## src/rtl/pipe_stage_reg.sv

```systemverilog
// Parametrised valid/ready pipeline stage register with flush and stall counter.
// Define PIPE_SKID_EN for a two-entry skid stage with registered in_ready.
module pipe_stage_reg #(
  parameter int DATA_W     = 64,
  parameter int CTRL_W     = 16,
  parameter int CLEAR_DATA = 0,
  parameter int CNT_W      = 16
) (
  input  logic              clk,
  input  logic              rstn,
  input  logic              flush,
  input  logic              in_valid,
  output logic              in_ready,
  input  logic [DATA_W-1:0] in_data,
  input  logic [CTRL_W-1:0] in_ctrl,
  output logic              out_valid,
  input  logic              out_ready,
  output logic [DATA_W-1:0] out_data,
  output logic [CTRL_W-1:0] out_ctrl,
  output logic [CNT_W-1:0]  stall_cnt,
  input  logic              stall_cnt_clr
);

  localparam bit ClrData = (CLEAR_DATA != 0);

  logic              accept;
  logic              consume;

  logic              main_v_q;
  logic              main_v_d;
  logic [DATA_W-1:0] main_data_q;
  logic [DATA_W-1:0] main_data_d;
  logic [CTRL_W-1:0] main_ctrl_q;
  logic [CTRL_W-1:0] main_ctrl_d;

  logic [CNT_W-1:0]  cnt_q;
  logic [CNT_W-1:0]  cnt_d;

  assign out_valid = main_v_q;
  assign out_data  = main_data_q;
  assign out_ctrl  = main_ctrl_q;
  assign stall_cnt = cnt_q;

  assign consume = main_v_q & out_ready;
  assign accept  = in_valid & in_ready;

`ifdef PIPE_SKID_EN

  logic              skid_v_q;
  logic              skid_v_d;
  logic [DATA_W-1:0] skid_data_q;
  logic [DATA_W-1:0] skid_data_d;
  logic [CTRL_W-1:0] skid_ctrl_q;
  logic [CTRL_W-1:0] skid_ctrl_d;

  // ready comes straight from a flop: no combinational path from out_ready
  assign in_ready = ~skid_v_q;

  always_comb begin
    main_v_d    = main_v_q;
    main_data_d = main_data_q;
    main_ctrl_d = main_ctrl_q;
    skid_v_d    = skid_v_q;
    skid_data_d = skid_data_q;
    skid_ctrl_d = skid_ctrl_q;
    if (flush) begin
      main_v_d    = 1'b0;
      main_ctrl_d = '0;
      skid_v_d    = 1'b0;
      skid_ctrl_d = '0;
      if (ClrData) begin
        main_data_d = '0;
        skid_data_d = '0;
      end
    end else if (skid_v_q) begin
      if (consume) begin
        main_v_d    = 1'b1;
        main_data_d = skid_data_q;
        main_ctrl_d = skid_ctrl_q;
        skid_v_d    = 1'b0;
        skid_ctrl_d = '0;
      end
    end else if (accept) begin
      if (!main_v_q || consume) begin
        main_v_d    = 1'b1;
        main_data_d = in_data;
        main_ctrl_d = in_ctrl;
      end else begin
        skid_v_d    = 1'b1;
        skid_data_d = in_data;
        skid_ctrl_d = in_ctrl;
      end
    end else if (consume) begin
      main_v_d    = 1'b0;
      main_ctrl_d = '0;
    end
  end

  always_ff @(posedge clk or negedge rstn) begin
    if (!rstn) begin
      skid_v_q    <= 1'b0;
      skid_data_q <= '0;
      skid_ctrl_q <= '0;
    end else begin
      skid_v_q    <= skid_v_d;
      skid_data_q <= skid_data_d;
      skid_ctrl_q <= skid_ctrl_d;
    end
  end

`else

  assign in_ready = ~main_v_q | out_ready;

  always_comb begin
    main_v_d    = main_v_q;
    main_data_d = main_data_q;
    main_ctrl_d = main_ctrl_q;
    if (flush) begin
      main_v_d    = 1'b0;
      main_ctrl_d = '0;
      if (ClrData) begin
        main_data_d = '0;
      end
    end else if (accept) begin
      main_v_d    = 1'b1;
      main_data_d = in_data;
      main_ctrl_d = in_ctrl;
    end else if (consume) begin
      main_v_d    = 1'b0;
      main_ctrl_d = '0;
    end
  end

`endif

  always_comb begin
    cnt_d = cnt_q;
    if (stall_cnt_clr) begin
      cnt_d = '0;
    end else if (main_v_q && !out_ready && !(&cnt_q)) begin
      cnt_d = cnt_q + CNT_W'(1);
    end
  end

  always_ff @(posedge clk or negedge rstn) begin
    if (!rstn) begin
      main_v_q    <= 1'b0;
      main_data_q <= '0;
      main_ctrl_q <= '0;
      cnt_q       <= '0;
    end else begin
      main_v_q    <= main_v_d;
      main_data_q <= main_data_d;
      main_ctrl_q <= main_ctrl_d;
      cnt_q       <= cnt_d;
    end
  end

endmodule

```

## config.mk

```make
export PLATFORM = asap7
export DESIGN_NAME = pipe_stage_reg
export DESIGN_NICKNAME = d
export VERILOG_FILES = /design/src/rtl/pipe_stage_reg.sv
export SDC_FILE = /design/constraint.sdc
export NUM_CORES = 1
export LEC_CHECK = 0
export ABC_CLOCK_PERIOD_IN_PS = 520
export BUFFER_PORTS_ARGS = -buffer_cell BUFx4_ASAP7_75t_R
export CAP_MARGIN = 20
export CORE_MARGIN = 1
export CORE_UTILIZATION = 51
export CORNER = WC
export DETAILED_ROUTE_END_ITERATION = 10
export PLACE_DENSITY = 0.78
export SYNTH_ARGS = -nofsm -noshare
export SYNTH_HDL_FRONTEND = slang
export SYNTH_SLANG_ARGS = --single-unit
```

## constraint.sdc

```tcl
# times in ps, capacitances in fF
create_clock -name clk -period 520 [get_ports clk]
set_clock_uncertainty 10 [all_clocks]
set_input_delay 0 -clock clk [delete_from_list [all_inputs] [get_ports clk]]
set_output_delay 0 -clock clk [all_outputs]
set_load 2 [all_outputs]
```

=== Word level (Yosys, flattened, before mapping) ===
Index checks and enable logic that the tools add are counted.

* Bits in registers: 97
* Bits of input ports: 86
* Output and inout bits: 98
* Word-level logic and storage cells: 26

* $add $sub $neg: 1
* Mux-type cells: 8
* Bitwise operators: 5
* Reduce and logical (&&, ||, !) cells: 8

{| class="wikitable"
|+ Operator list
! kind !! number
|-
| 16-bit 2-to-1 mux || 5
|-
| 16-bit by 1-bit adder with 16-bit output, second input constant || 1
|-
| 16-bit AND reduction || 1
|-
| 1-bit 2-to-1 mux || 3
|-
| 3-bit nonzero test || 1
|-
| 1-bit AND || 2
|-
| 1-bit logical AND || 2
|-
| 1-bit zero test || 2
|-
| 1-bit inverter || 2
|-
| 2-bit AND reduction || 1
|-
| 2-bit nonzero test || 1
|-
| 1-bit bitwise OR || 1
|}

=== Longest topological paths before layout ===
Gate-level depths: netlist of run 1.

* Depth in word-level cells: 5
* Mapped depth: 7
* Mapped depth without buffers: 5

=== Worst setup path after synthesis of run 1 ===
OpenSTA, ideal clock, no wires.

* Kind: register to register
* Start: register cnt_q[8] (netlist: stall_cnt[8])
* End: register cnt_q[6] (netlist: stall_cnt[6])
* Setup time: 32.4 ps
* Arrival: 390.6 ps
* Required time: 477.6 ps
* Slack: 86.9 ps
* Cell stages (with the launch flop): 7
* Buffers on the path: 2
* Clock period less this slack: 433.1 ps
* Cell sequence: DFFASRHQNx1 OR4x2 OR4x1 BUFx6f NAND3x1 OA211x2 BUFx6f

* Longest elaborated chain between the ends: 4

{| class="wikitable"
|+ Ends and longest elaborated chain
! what !! line !! RTL
|-
| start: declaration || 36 || <nowiki>logic [CNT_W-1:0] cnt_q;</nowiki>
|-
| start signal: assignment || 156 || <nowiki>cnt_q <= cnt_d;</nowiki>
|-
| 16-bit AND reduction || 141 || <nowiki>end else if (main_v_q && !out_ready && !(&cnt_q)) begin</nowiki>
|-
| 1-bit zero test || 141 ||
|-
| 1-bit logical AND || 141 ||
|-
| 2-bit nonzero test (no line) || -- ||
|}

Every way passes these cells.
A chain may end at the register's enable or synchronous reset.

=== Worst setup path after layout of run 1 ===
* Start: register main_v_q (netlist: out_valid)
* End: register main_data_q[20] (netlist: out_data[20])

* Longest elaborated chain between the ends: 4

{| class="wikitable"
|+ Ends and longest elaborated chain
! what !! line !! RTL
|-
| start: declaration || 29 || <nowiki>logic main_v_q;</nowiki>
|-
| start signal: assignment || 153 || <nowiki>main_v_q <= main_v_d;</nowiki>
|-
| 1-bit inverter || 113 || <nowiki>assign in_ready = ~main_v_q | out_ready;</nowiki>
|-
| 1-bit bitwise OR || 113 ||
|-
| 1-bit AND || 45 || <nowiki>assign accept = in_valid & in_ready;</nowiki>
|-
| 2-bit AND reduction (no line) || -- ||
|-
| end signal: assignment || 154 || <nowiki>main_data_q <= main_data_d;</nowiki>
|-
| end: declaration || 31 || <nowiki>logic [DATA_W-1:0] main_data_q;</nowiki>
|}

Every way passes these cells.

==> report_table.html, run 1 <==
<table>
<tr><th>Metric</th><th>Value</th></tr>
<tr><th colspan="2">Status</th></tr>
<tr><td>Status</td><td>finished clean</td></tr>
<tr><th colspan="2">Timing</th></tr>
<tr><td>Setup-violating endpoint count in the final report</td><td>0</td></tr>
<tr><td>Worst-Margin Slew</td><td>171 ps</td></tr>
<tr><td>Pins over their slew limit</td><td>0</td></tr>
<tr><td>Top achievable clock speed</td><td>2.07 GHz</td></tr>
<tr><td>Relative slew margins</td><td>46.5%</td></tr>
<tr><td>Post-layout minimum cycle time</td><td>~480 ps</td></tr>
<tr><td>Unrepaired setup endpoints after global routing</td><td>false</td></tr>
<tr><td>Final TNS setup</td><td>0 ps</td></tr>
<tr><td>Ratio of final minimum period to clock period</td><td>92.9%</td></tr>
<tr><td>Number of failing hold endpoints at the final stage</td><td>0</td></tr>
<tr><th colspan="2">Clock network</th></tr>
<tr><td>Clock slew at reported path FFs</td><td>45 ps</td></tr>
<tr><td>Clock tree buffer depth</td><td>2</td></tr>
<tr><td>TritonCTS clock tree</td><td>done</td></tr>
<tr><td>Later-pin clock latency in the skew report</td><td>94 ps</td></tr>
<tr><td>Setup Buffers After CTS</td><td>0</td></tr>
<tr><td>Number of buffers created by CTS</td><td>9</td></tr>
<tr><td>Root Buffer Master</td><td>BUFx4_ASAP7_75t_R</td></tr>
<tr><td>H-tree lvl count</td><td>3</td></tr>
<tr><td>Number of clock sinks</td><td>97</td></tr>
<tr><th colspan="2">Layout</th></tr>
<tr><td>Layout-stage area growth over the synthesis result</td><td>69.9%</td></tr>
<tr><td>Final core area utilization</td><td>88.3%</td></tr>
<tr><td>Fraction of layout instances using a drive strength above 1</td><td>about half</td></tr>
<tr><td>Diodes inserted</td><td>0</td></tr>
<tr><td>Final Net Count</td><td>1055</td></tr>
<tr><th colspan="2">Setup path</th></tr>
<tr><td>Crit path DAT</td><td>565 ps</td></tr>
<tr><td>Required @ worst endpoint</td><td>602 ps</td></tr>
<tr><td>Critical Path Start Type</td><td>flip-flop</td></tr>
<tr><td>Type of destination of the critical path</td><td>flip-flop</td></tr>
<tr><td>Flop-to-flop setup slack</td><td>37 ps</td></tr>
<tr><td>Reg2Reg Capture Point</td><td>out_data[20]</td></tr>
<tr><td>Critical setup path kind</td><td>reg -&gt; reg</td></tr>
<tr><td>Largest fanout on the critical path</td><td>36</td></tr>
<tr><td>Worst Reg2Reg Path Length in Cells</td><td>7</td></tr>
<tr><td>Launch point of the worst reg-to-reg path</td><td>out_valid</td></tr>
<tr><th colspan="2">Floorplan</th></tr>
<tr><td>Initial Util</td><td>52.0%</td></tr>
<tr><td>Core Region</td><td>124 um^2</td></tr>
<tr><td>Rows</td><td>between 40 and 50</td></tr>
<tr><td>Die width</td><td>13.2 um</td></tr>
<tr><td>Full die area</td><td>between 150 and 200 um^2</td></tr>
<tr><td>Vertical extent of the die</td><td>13.2 um</td></tr>
<tr><td>Io pins</td><td>~180</td></tr>
<tr><th colspan="2">Global routing</th></tr>
<tr><td>Overall routing resource usage</td><td>11.7%</td></tr>
<tr><td>Largest net degree at the start of global routing</td><td>65</td></tr>
<tr><td>Remaining global-route overflow</td><td>0</td></tr>
<tr><td>Number of global-route vias before repair</td><td>5618</td></tr>
<tr><td>First-pass GRT wire length</td><td>2.68 mm</td></tr>
<tr><th colspan="2">Logic synthesis</th></tr>
<tr><td>Number of synthesis warnings</td><td>1</td></tr>
<tr><td>Fraction of post-synthesis cell area in the top cell type by area</td><td>57.1%</td></tr>
<tr><td>Count of distinct cell types in the synthesized netlist</td><td>31</td></tr>
<tr><td>Flop and latch count out of synthesis</td><td>97</td></tr>
<tr><td>Average cell area after synthesis</td><td>around 0.15 um^2</td></tr>
<tr><td>Cell type with the largest total area after synthesis</td><td>DFFASRHQNx1_ASAP7_75t_R</td></tr>
<tr><td>Proportion of synthesized chip area in sequential cells</td><td>57.1%</td></tr>
<tr><td>Cell area after technology mapping</td><td>64.3 um^2</td></tr>
<tr><td>Largest cells by area after synthesis</td><td>DFFASRHQNx1_ASAP7_75t_R 57%, AO21x1_ASAP7_75t_R 9.9%, NOR2x1_ASAP7_75t_R 9.8%</td></tr>
<tr><td>Gate count of the mapped netlist</td><td>432</td></tr>
<tr><th colspan="2">Power</th></tr>
<tr><td>Leakage</td><td>between 1000 and 1500 nW</td></tr>
<tr><td>Maximum vdd ir drop</td><td>4.73 mV</td></tr>
<tr><td>Cell area power density</td><td>approximately 4000 nW/um^2</td></tr>
<tr><td>Post-route total power</td><td>0.440 mW</td></tr>
<tr><th colspan="2">Drt</th></tr>
<tr><td>Remaining DRCs</td><td>0</td></tr>
<tr><td>Sum of routed wire length over all layers</td><td>1.96 mm</td></tr>
<tr><td>Initial DRT Pass Iterations</td><td>2</td></tr>
<tr><td>Average detailed-routed wire length per instance</td><td>1.86 um</td></tr>
<tr><td>DRC marker count from the first detailed-route iteration</td><td>136</td></tr>
<tr><td>Number of nets still failing antenna checks after routing</td><td>0</td></tr>
<tr><td>Post-detailed-route via-to-cell ratio</td><td>5.97</td></tr>
<tr><td>Via Count</td><td>~6300</td></tr>
<tr><th colspan="2">Placement</th></tr>
<tr><td>Total of buffers placed on input and output ports</td><td>roughly 180</td></tr>
<tr><td>DP Wirelength</td><td>roughly 1.1 mm</td></tr>
<tr><td>Routability-driven placement congestion ratio</td><td>around 0.56</td></tr>
<tr><th colspan="2">Flow run</th></tr>
<tr><td>Count of maximum capacitance violations</td><td>0</td></tr>
<tr><th colspan="2">Hold path</th></tr>
<tr><td>Worst hold path class</td><td>in -&gt; async</td></tr>
</table>
## through the flow
stage	setup slack [ps]	hold WS [ps]	cells	area (um^2)
5_1_grt	21.4	2.72	1055	109
4_1_cts	13.4	-68.5	961	102
2_1_floorplan	86.9	-38.2	528	68.5
6_report	37.0	5.40	1055	109
3_5_place_dp	42.2	31.7	784	88.5
3_3_place_gp	57.4	29.8	784	88.5
## registers in the layout, indices dropped and copies added (netlist names)
register / cells
out_ctrl: 16
out_valid: 1
stall_cnt: 16
out_data: 64
## power breakdown
part | internal, mW | leakage (nW) | switching (mW)
Clock | 0.0584 | 37.5 | 0.0541
Sequential | 0.152 | 212 | 0.0151
Combinational | 0.0940 | 975 | 0.0652
Total | 0.305 | 1220 | 0.134
## cells in the final DEF (no fill, tap or decap), drive strengths merged
cell       instances
NOR2              72
TIEHI             97
NAND2              5
AOI21              2
OAI21              1
OA21               3
AND2               1
AO22              16
NAND3              2
NOR3               2
AND5               2
BUF              467
AND3              10
AOI211             2
OR3                5
AO21              73
AO31               1
OA221              1
DFFASRHQN         97
OA211              2
INV              101
OR4                9
OR2                2
## logic make-up after synthesis
kind of cell           synth area share, %
AO/OA/AOI/OAI                         16.2
buffers and inverters                 10.6
flip-flops                            57.1
other                               0.0680
AND/OR/NAND/NOR                       16.0
## routing by layer
layer / wire, um / GRT usage [%] / vias to the layer above
M1: - / - / 2317
M2: 591 / 25.2 / 3275
M3: 1010 / 23.9 / 589
M4: 258 / 3.94 / 120
M5: 102 / 5.08 / 0
M6: 0 / 0 / 0
M7: 0 / 0 / -
## worst max path at each step
stage,startpoint,endpoint,slack [ps],cells after the start
after floorplan,stall_cnt[8],stall_cnt[6],87,6
after global placement,stall_cnt[3],stall_cnt[6],57,5
after detailed placement,out_valid,out_data[28],42,5
after CTS,out_valid,out_data[42],13,7
after global routing,out_valid,out_data[20],21,7
final,out_valid,out_data[20],37,7
## critical path, stage by stage (launching register included)
cell                     delay (ps)
DFFASRHQNx1_ASAP7_75t_R         115
NOR2x1_ASAP7_75t_R               56
INVx2_ASAP7_75t_R                38
AND3x2_ASAP7_75t_R               78
BUFx6f_ASAP7_75t_R               71
NOR2x1_ASAP7_75t_R               31
AO21x1_ASAP7_75t_R               38
BUFx2_ASAP7_75t_R                30
## cell type report
| type | count | area (um^2) |
|---|---|---|
| Timing Repair Buffer | 452 | 38.6 |
| Fill cell | 441 | 14.4 |
| Sequential cell | 97 | 36.8 |
| Tie cell | 97 | 4.24 |
| Tap cell | 82 | 2.39 |
| Clock buffer | 15 | 2.06 |
| Multi-Input combinational cell | 211 | 20.7 |
| Inverter | 101 | 4.48 |
## cells in the mapped netlist (all sizes together)
cell       number
INV           101
DFFASRHQN      97
AO21           73
NOR2           72
BUF            22
AO22           16
AND3           10
OR4             9
NAND2           5
OR3             5
OA21            3
AND5            2
AOI211          2
AOI21           2
NAND3           2
NOR3            2
OA211           2
OR2             2
AND2            1
AO31            1
OA221           1
OAI21           1
TIEHI           1
## what timing repair did
item                                    CTS  global route
endpoints found under the hold margin   159            91
resized for setup                         0             2
hold buffers                            162            94
endpoints found under the setup margin    0            24
(Power assumes the default switching activity.)
==> inputs of run 2 (changes only) <==
PLACE_DENSITY = 0.82   (was 0.78)
==> run 2 against run 1 <==
Effect of this change: non-clock buffer count is 1 higher; first-iteration DRC count is 29% higher; clock power is 9% lower; maximum frequency is 5.8% lower; register-to-register slack worse by 30 ps; final cell count is 0.19% higher; sequential share of layout area hardly changed; flip-flop and latch count stayed put; global-route usage is 0.47 points higher; critical path type unchanged; critical endpoint is now out_data[6].
==> report_table.html, run 2 (synthesis gave the netlist of run 1 again) <==
<table>
<tr><th>Metric</th><th>Value</th></tr>
<tr><th colspan="2">Timing</th></tr>
<tr><td>Number of failing hold endpoints at the final stage</td><td>0 (unchanged)</td></tr>
<tr><td>Pins over their slew limit</td><td>0 (unchanged)</td></tr>
<tr><td>Ratio of final minimum period to clock period</td><td>98.6% (+5.8 points)</td></tr>
<tr><td>Final TNS setup</td><td>0 ps (unchanged)</td></tr>
<tr><td>Post-layout minimum cycle time</td><td>513 ps (+30.0 ps)</td></tr>
<tr><td>Setup-violating endpoint count in the final report</td><td>0 (unchanged)</td></tr>
<tr><td>Top achievable clock speed</td><td>1.95 GHz (-5.8%)</td></tr>
<tr><td>Relative slew margins</td><td>44.8% (-1.7 points)</td></tr>
<tr><td>Worst-Margin Slew</td><td>176 ps (+5.32 ps)</td></tr>
<tr><th colspan="2">Setup path</th></tr>
<tr><td>Critical path depth in cells</td><td>7 (unchanged)</td></tr>
<tr><td>Largest fanout on the critical path</td><td>56 (+56%)</td></tr>
<tr><td>Flop-to-flop setup slack</td><td>7 ps (-30 ps)</td></tr>
<tr><td>Required @ worst endpoint</td><td>607 ps (+5 ps)</td></tr>
<tr><td>Buffering stage count on the worst path with inverters included</td><td>3 (unchanged)</td></tr>
<tr><td>Crit path DAT</td><td>600 ps (+35 ps)</td></tr>
<tr><td>Worst path cell trace</td><td>NOR2x1 -&gt; INVx2 -&gt; AND3x1 -&gt; BUFx5 -&gt; NOR2x1 -&gt; AO21x1 -&gt; BUFx2</td></tr>
<tr><td>Launch point of the worst reg-to-reg path</td><td>out_valid</td></tr>
<tr><td>CP max stage delay</td><td>120 ps (+5 ps)</td></tr>
<tr><td>CP most frequent cell</td><td>NOR2x1_ASAP7_75t_R</td></tr>
<tr><td>Critical Path Start Type</td><td>flip-flop</td></tr>
<tr><td>Library cell contributing the largest single delay on the critical path</td><td>DFFASRHQNx1_ASAP7_75t_R</td></tr>
<tr><td>Reg2Reg Capture Point</td><td>out_data[6]</td></tr>
<tr><td>Worst Reg2Reg Path Length in Cells</td><td>7 (unchanged)</td></tr>
<tr><td>Type of destination of the critical path</td><td>flip-flop</td></tr>
<tr><td>Family of cells with the greatest summed delay on the critical path</td><td>simple AND/OR/NAND/NOR gates</td></tr>
<tr><td>Critical setup path kind</td><td>reg -&gt; reg</td></tr>
<tr><th colspan="2">Placement</th></tr>
<tr><td>Total of buffers placed on input and output ports</td><td>183 (unchanged)</td></tr>
<tr><td>DP Wirelength</td><td>1.14 mm (+1.0%)</td></tr>
<tr><td>Number of instances in the placed design</td><td>783 (-0.13%)</td></tr>
<tr><td>Routability-driven placement congestion ratio</td><td>0.555 (-0.66%)</td></tr>
<tr><th colspan="2">Hold path</th></tr>
<tr><td>Worst hold path class</td><td>in -&gt; reg</td></tr>
<tr><td>Cell count of the worst hold path</td><td>5</td></tr>
<tr><td>Worst Hold Launch</td><td>stall_cnt_clr</td></tr>
<tr><td>End point of the most critical hold path</td><td>stall_cnt[12]</td></tr>
<tr><th colspan="2">Clock network</th></tr>
<tr><td>H-tree lvl count</td><td>3 (unchanged)</td></tr>
<tr><td>Clock slew at reported path FFs</td><td>41 ps (-4 ps)</td></tr>
<tr><td># resized after CTS</td><td>0 (unchanged)</td></tr>
<tr><td>Root Buffer Master</td><td>BUFx4_ASAP7_75t_R</td></tr>
<tr><td>Later-pin clock latency in the skew report</td><td>96 ps (about the same)</td></tr>
<tr><td>Number of buffers created by CTS</td><td>9 (unchanged)</td></tr>
<tr><td>Number of clock sinks</td><td>97 (unchanged)</td></tr>
<tr><td>Count of hold-fix buffers inserted at cts</td><td>161 (-0.62%)</td></tr>
<tr><td>Clock tree buffer depth</td><td>2 (unchanged)</td></tr>
<tr><td>TritonCTS clock tree</td><td>done</td></tr>
<tr><td>Setup Buffers After CTS</td><td>0 (unchanged)</td></tr>
<tr><th colspan="2">Drt</th></tr>
<tr><td>Sum of routed wire length over all layers</td><td>2.07 mm (+5.6%)</td></tr>
<tr><td>DRC marker count from the first detailed-route iteration</td><td>176 (+29%)</td></tr>
<tr><td>Number of nets still failing antenna checks after routing</td><td>0 (unchanged)</td></tr>
<tr><td>Average detailed-routed wire length per instance</td><td>1.96 um (+5.4%)</td></tr>
<tr><td>M3 WL post-DR</td><td>1.10 mm (+9.1%)</td></tr>
<tr><td>Remaining DRCs</td><td>0 (unchanged)</td></tr>
<tr><td>Initial DRT Pass Iterations</td><td>4 (+2)</td></tr>
<tr><td>Via Count</td><td>6351 (+0.79%)</td></tr>
<tr><td>Post-detailed-route via-to-cell ratio</td><td>6.01 (+0.60%)</td></tr>
<tr><td>Wire length on M2</td><td>579 um (-2.0%)</td></tr>
<tr><td>Wire length on M4</td><td>283 um (+9.7%)</td></tr>
<tr><th colspan="2">Global routing</th></tr>
<tr><td>Remaining global-route overflow</td><td>0 (unchanged)</td></tr>
<tr><td>First-pass GRT wire length</td><td>2.78 mm (+3.8%)</td></tr>
<tr><td>Overall routing resource usage</td><td>12.2% (+0.47 points)</td></tr>
<tr><td>Largest net degree at the start of global routing</td><td>71 (+9.2%)</td></tr>
<tr><td>Number of global-route vias before repair</td><td>5684 (+1.2%)</td></tr>
<tr><th colspan="2">Flow run</th></tr>
<tr><td>Count of maximum capacitance violations</td><td>0 (unchanged)</td></tr>
<tr><th colspan="2">Layout</th></tr>
<tr><td>Number of non-filler instances in the completed layout</td><td>1057 (+0.19%)</td></tr>
<tr><td>Fraction of layout instances using a drive strength above 1</td><td>51.8% (about the same)</td></tr>
<tr><td>Flip-flop count of the largest register, all copies and words added</td><td>64 (unchanged)</td></tr>
<tr><td>Layout-stage area growth over the synthesis result</td><td>69.7% (about the same)</td></tr>
<tr><td>Leading cell type in the layout, fill and taps excluded</td><td>BUFx2_ASAP7_75t_R</td></tr>
<tr><td>Diodes inserted</td><td>0 (unchanged)</td></tr>
<tr><td>Number of fillers in the final layout</td><td>442 (+0.23%)</td></tr>
<tr><td>Final Net Count</td><td>1056 (+0.095%)</td></tr>
<tr><td>Commonest non-fill, non-tap cells in the layout</td><td>265 x BUFx2_ASAP7_75t_R, 192 x BUFx4_ASAP7_75t_R, 97 x INVx1_ASAP7_75t_R, 97 x DFFASRHQNx1_ASAP7_75t_R, 97 x TIEHIx1_ASAP7_75t_R</td></tr>
<tr><th colspan="2">Floorplan</th></tr>
<tr><td>Initial Util</td><td>52.0% (unchanged)</td></tr>
<tr><td>Core Region</td><td>124 um^2 (unchanged)</td></tr>
<tr><td>Die width</td><td>13.2 um (unchanged)</td></tr>
<tr><td>Io pins</td><td>184 (unchanged)</td></tr>
<tr><td>Vertical extent of the die</td><td>13.2 um (unchanged)</td></tr>
<tr><td>Rows</td><td>41 (unchanged)</td></tr>
<tr><td>Full die area</td><td>175 um^2 (unchanged)</td></tr>
<tr><th colspan="2">Power</th></tr>
<tr><td>Leakage</td><td>1220 nW (-0.18%)</td></tr>
<tr><td>Maximum vdd ir drop</td><td>4.23 mV (-11%)</td></tr>
<tr><td>Post-route total power</td><td>0.432 mW (-2.0%)</td></tr>
<tr><td>Cell area power density</td><td>3950 nW/um^2 (-1.9%)</td></tr>
<tr><th colspan="2">Status</th></tr>
<tr><td>Status</td><td>finished clean</td></tr>
</table>
[run 2: worst reg2reg max path, stage delays in order (launching register included)]
cell and delay, ps:
DFFASRHQNx1_ASAP7_75t_R 120, NOR2x1_ASAP7_75t_R 60, INVx2_ASAP7_75t_R 38, AND3x1_ASAP7_75t_R 53, BUFx5_ASAP7_75t_R 90, NOR2x1_ASAP7_75t_R 70
AO21x1_ASAP7_75t_R 43, BUFx2_ASAP7_75t_R 31
[run 2: layout make-up]
| class | instances | area (um^2) | share of cell area, % |
|---|---|---|---|
| Clock inverter | 3 | 0.262 | 0.240 |
| Clock buffer | 13 | 1.55 | 1.42 |
| Inverter | 101 | 4.48 | 4.10 |
| Tie cell | 97 | 4.24 | 3.88 |
| Sequential cell | 97 | 36.8 | 33.7 |
| Tap cell | 82 | 2.39 | 2.19 |
| Timing Repair Buffer | 453 | 38.8 | 35.5 |
| Multi-Input combinational cell | 211 | 20.7 | 19.0 |
[run 2: worst max path at each step]
| stage | to | from |
|---|---|---|
| final | out_data[6] | out_valid |
| after global routing | out_data[6] | out_valid |
| after CTS | out_data[25] | out_valid |
| after detailed placement | stall_cnt[6] | stall_cnt[2] |
| after global placement | stall_cnt[6] | stall_cnt[2] |
| after floorplan | stall_cnt[6] | stall_cnt[8] |
[run 2: stage by stage]
stage | cell area [um^2] | setup slack [ps] | util, % | hold WS [ps]
finish | 109 | 7.02 | 88.3 | 4.54
CTS | 102 | 20.4 | 82.5 | -68.9
detailed placement | 88.5 | 27.1 | 71.5 | 30.2
floorplan | 68.5 | 86.9 | - | -38.2
global placement | 88.5 | 34.3 | 71.5 | 29.7
global route | 109 | -1.64 | 88.3 | 0.345
[run 2: report_power, final]
group          leakage, nW  switching (mW)  internal (mW)
Clock                 30.9          0.0583         0.0448
Combinational          980          0.0659         0.0939
Sequential             212          0.0153          0.152
Total                 1220           0.140          0.291
[run 2: layer usage]
metal / vias to the layer above / global-route usage, % / share of wire [%]
M7: - / 0 / 0
M5: 0 / 5.64 / 5.1
M3: 637 / 25.4 / 53
M2: 3272 / 24.7 / 28
M6: 0 / 0 / 0
M1: 2320 / - / -
M4: 122 / 4.43 / 14
==> inputs of run 3 (changes only) <==
SETUP_SLACK_MARGIN = 15.0   (was unset)
==> run 3 against run 2 <==
Effect of this change: the run now ends with negative hold slack unresolved; largest cell class unchanged; first-iteration DRC count down 3.4%; sequential power hardly changed; final cell count about the same; critical path type unchanged; hold slack lost 5.0 ps; wire length up 3.5%.
==> report_table.html, run 3 (synthesis gave the netlist of run 1 again) <==
<table>
<tr><th>Metric</th><th>Value</th></tr>
<tr><th colspan="2">Status</th></tr>
<tr><td>Status</td><td>finished with violations</td></tr>
<tr><td>Violated checks</td><td>negative hold slack</td></tr>
<tr><th colspan="2">Placement</th></tr>
<tr><td>Placed Instance Area</td><td>88.5 um^2 (unchanged)</td></tr>
<tr><td>Routability-driven placement congestion ratio</td><td>0.555 (unchanged)</td></tr>
<tr><td>Number of instances in the placed design</td><td>783 (unchanged)</td></tr>
<tr><td>DP Wirelength</td><td>1.14 mm (unchanged)</td></tr>
<tr><td>Total of buffers placed on input and output ports</td><td>183 (unchanged)</td></tr>
<tr><th colspan="2">Layout</th></tr>
<tr><td>Diodes inserted</td><td>0 (unchanged)</td></tr>
<tr><td>Fraction of layout instances using a drive strength above 1</td><td>51.9% (+0.15 points)</td></tr>
<tr><td>Number of non-filler instances in the completed layout</td><td>1058 (+0.095%)</td></tr>
<tr><td>Number of fillers in the final layout</td><td>431 (-2.5%)</td></tr>
<tr><td>Final core area utilization</td><td>88.3% (about the same)</td></tr>
<tr><td>Post-route standard cell area excluding fillers</td><td>109 um^2 (about the same)</td></tr>
<tr><td>Commonest non-fill, non-tap cells in the layout</td><td>266 x BUFx2_ASAP7_75t_R, 192 x BUFx4_ASAP7_75t_R, 97 x INVx1_ASAP7_75t_R, 97 x DFFASRHQNx1_ASAP7_75t_R, 97 x TIEHIx1_ASAP7_75t_R</td></tr>
<tr><td>Register area</td><td>36.8 um^2 (unchanged)</td></tr>
<tr><td>Leading cell type in the layout, fill and taps excluded</td><td>BUFx2_ASAP7_75t_R</td></tr>
<tr><td>Flip-flop count of the largest register, all copies and words added</td><td>64 (unchanged)</td></tr>
<tr><td>Area of the multi-input gates</td><td>20.7 um^2 (about the same)</td></tr>
<tr><td>Layout-stage area growth over the synthesis result</td><td>69.9% (about the same)</td></tr>
<tr><td>Final Net Count</td><td>1057 (+0.095%)</td></tr>
<tr><th colspan="2">Timing</th></tr>
<tr><td>Ratio of final minimum period to clock period</td><td>92.5% (-6.2 points)</td></tr>
<tr><td>Setup-violating endpoint count in the final report</td><td>0 (unchanged)</td></tr>
<tr><td>Unrepaired setup endpoints after global routing</td><td>false</td></tr>
<tr><td>Final Hold Slack</td><td>-0.495 ps (-5.03 ps)</td></tr>
<tr><td>Final TNS setup</td><td>0 ps (unchanged)</td></tr>
<tr><td>Pins over their slew limit</td><td>0 (unchanged)</td></tr>
<tr><td>Relative slew margins</td><td>44.8% (about the same)</td></tr>
<tr><td>Top achievable clock speed</td><td>2.08 GHz (+6.6%)</td></tr>
<tr><td>Number of failing hold endpoints at the final stage</td><td>1 (+1)</td></tr>
<tr><td>Post-layout minimum cycle time</td><td>481 ps (-32.0 ps)</td></tr>
<tr><td>Worst-Margin Slew</td><td>177 ps (+0.0232 ps)</td></tr>
<tr><th colspan="2">Floorplan</th></tr>
<tr><td>Die width</td><td>13.2 um (unchanged)</td></tr>
<tr><td>Initial Util</td><td>52.0% (unchanged)</td></tr>
<tr><td>Rows</td><td>41 (unchanged)</td></tr>
<tr><td>Core Region</td><td>124 um^2 (unchanged)</td></tr>
<tr><td>Vertical extent of the die</td><td>13.2 um (unchanged)</td></tr>
<tr><td>Io pins</td><td>184 (unchanged)</td></tr>
<tr><td>Full die area</td><td>175 um^2 (unchanged)</td></tr>
<tr><th colspan="2">Setup path</th></tr>
<tr><td>Library cell contributing the largest single delay on the critical path</td><td>DFFASRHQNx1_ASAP7_75t_R</td></tr>
<tr><td>CP most frequent cell</td><td>OR4x2_ASAP7_75t_R</td></tr>
<tr><td>Worst path cell trace</td><td>OR4x2 -&gt; OR4x2 -&gt; BUFx2 -&gt; AO21x1 -&gt; OA211x2</td></tr>
<tr><td>Family of cells with the greatest summed delay on the critical path</td><td>simple AND/OR/NAND/NOR gates</td></tr>
<tr><td>Flop-to-flop setup slack</td><td>39 ps (+32 ps)</td></tr>
<tr><td>Critical setup path kind</td><td>reg -&gt; reg</td></tr>
<tr><td>Type of destination of the critical path</td><td>flip-flop</td></tr>
<tr><td>Buffering stage count on the worst path with inverters included</td><td>1 (-2)</td></tr>
<tr><td>Required @ worst endpoint</td><td>600 ps (-7 ps)</td></tr>
<tr><td>Critical Path Start Type</td><td>flip-flop</td></tr>
<tr><td>Crit path DAT</td><td>561 ps (-39 ps)</td></tr>
<tr><td>CP max stage delay</td><td>113 ps (-7 ps)</td></tr>
<tr><td>Largest fanout on the critical path</td><td>13 (-77%)</td></tr>
<tr><th colspan="2">Drt</th></tr>
<tr><td>Initial DRT Pass Iterations</td><td>4 (unchanged)</td></tr>
<tr><td>Remaining DRCs</td><td>0 (unchanged)</td></tr>
<tr><td>Average detailed-routed wire length per instance</td><td>2.03 um (+3.4%)</td></tr>
<tr><td>Number of nets still failing antenna checks after routing</td><td>0 (unchanged)</td></tr>
<tr><td>DRC marker count from the first detailed-route iteration</td><td>170 (-3.4%)</td></tr>
<tr><td>Via Count</td><td>6428 (+1.2%)</td></tr>
<tr><td>Sum of routed wire length over all layers</td><td>2.14 mm (+3.5%)</td></tr>
<tr><td>Post-detailed-route via-to-cell ratio</td><td>6.08 (+1.1%)</td></tr>
<tr><th colspan="2">Flow run</th></tr>
<tr><td>Count of maximum capacitance violations</td><td>0 (unchanged)</td></tr>
<tr><th colspan="2">Power</th></tr>
<tr><td>Maximum vdd ir drop</td><td>4.01 mV (-5.2%)</td></tr>
<tr><td>Switching power share of the total</td><td>32.7% (+0.35 points)</td></tr>
<tr><td>Reg power frac</td><td>38.6% (-0.3 points)</td></tr>
<tr><td>Cell area power density</td><td>3970 nW/um^2 (+0.48%)</td></tr>
<tr><td>Design internal power</td><td>0.291 mW (about the same)</td></tr>
<tr><td>Proportion of power drawn by the clock network</td><td>24.0% (about the same)</td></tr>
<tr><td>Logic pwr share</td><td>37.3% (about the same)</td></tr>
<tr><td>Leakage</td><td>1220 nW (+0.18%)</td></tr>
<tr><td>Net load switching power</td><td>0.142 mW (+1.7%)</td></tr>
<tr><th colspan="2">Clock network</th></tr>
<tr><td>Clock tree buffer depth</td><td>2 (unchanged)</td></tr>
<tr><td>Number of buffers created by CTS</td><td>9 (unchanged)</td></tr>
<tr><td>H-tree lvl count</td><td>3 (unchanged)</td></tr>
<tr><td>TritonCTS clock tree</td><td>done</td></tr>
<tr><td>Clock slew at reported path FFs</td><td>45 ps (+4 ps)</td></tr>
<tr><td>Number of clock sinks</td><td>97 (unchanged)</td></tr>
<tr><td>Root Buffer Master</td><td>BUFx4_ASAP7_75t_R</td></tr>
<tr><td>Later-pin clock latency in the skew report</td><td>96 ps (about the same)</td></tr>
<tr><th colspan="2">Hold path</th></tr>
<tr><td>Worst hold path class</td><td>in -&gt; async</td></tr>
<tr><th colspan="2">Global routing</th></tr>
<tr><td>Remaining global-route overflow</td><td>0 (unchanged)</td></tr>
<tr><td>First-pass GRT wire length</td><td>2.79 mm (+0.14%)</td></tr>
<tr><td>Number of global-route vias before repair</td><td>5695 (+0.19%)</td></tr>
<tr><td>Overall routing resource usage</td><td>12.3% (+0.055 points)</td></tr>
<tr><td>Largest net degree at the start of global routing</td><td>71 (unchanged)</td></tr>
</table>
[run 3: worst paths after layout]
check | startpoint | end | depth (start not counted)
worst min register to register | stall_cnt[3] | stall_cnt[3] | 1
worst max register to register | stall_cnt[2] | stall_cnt[6] | 5
max in group asynchronous | rstn | out_data[40] | 5
worst min-delay path | rstn | out_ctrl[10] | 5
worst max-delay path | stall_cnt[2] | stall_cnt[6] | 5
min in group clk | stall_cnt_clr | stall_cnt[12] | 5
[run 3: through the flow]
stage,hold WS (ps),power [mW],worst slack [ps]
after detailed placement,30.2,0.287,27.1
final,-0.495,0.434,39.0
after global placement,29.7,0.286,34.3
after floorplan,-38.2,0.229,86.9
after CTS,-68.9,0.409,20.8
after global routing,-0.572,0.446,34.5
[run 3: power by group through the flow]
stage / Clock (mW) / Combinational [mW] / Sequential, mW
CTS: 0.102 / 0.141 / 0.166
detailed placement: 0 / 0.118 / 0.170
finish: 0.104 / 0.162 / 0.168
floorplan: 0 / 0.0611 / 0.168
global route: 0.109 / 0.168 / 0.169
global placement: 0 / 0.116 / 0.170
[run 3: final cells by class]
class / count / share of cell area [%]
clock buffer: 13 / 1.41
clock inverter: 3 / 0.240
inverter: 101 / 4.09
multi-input combinational: 211 / 19.0
sequential: 97 / 33.6
tap: 82 / 2.19
tie: 97 / 3.88
timing repair buffer: 454 / 35.6
[run 3: routing by layer]
layer | track usage (%) | routed length, um | vias to the layer above
M5 | 5.50 | 107 | 0
M4 | 4.41 | 296 | 109
M3 | 25.7 | 1150 | 642
M6 | 0 | 0 | 0
M2 | 24.8 | 592 | 3355
M1 | - | - | 2322
M7 | 0 | 0 | -
[run 3: worst register-to-register path, stage by stage, from the launching register on]
cell                     delay (ps)
DFFASRHQNx1_ASAP7_75t_R         113
OR4x2_ASAP7_75t_R                92
OR4x2_ASAP7_75t_R               110
BUFx2_ASAP7_75t_R                62
AO21x1_ASAP7_75t_R               36
OA211x2_ASAP7_75t_R              52
[run 3: what timing repair did]
action	CTS	global route
hold buffers	163	95
setup buffers	0	1
gates resized for setup	0	1
setup endpoints to repair	0	43
endpoints found under the hold margin	166	101
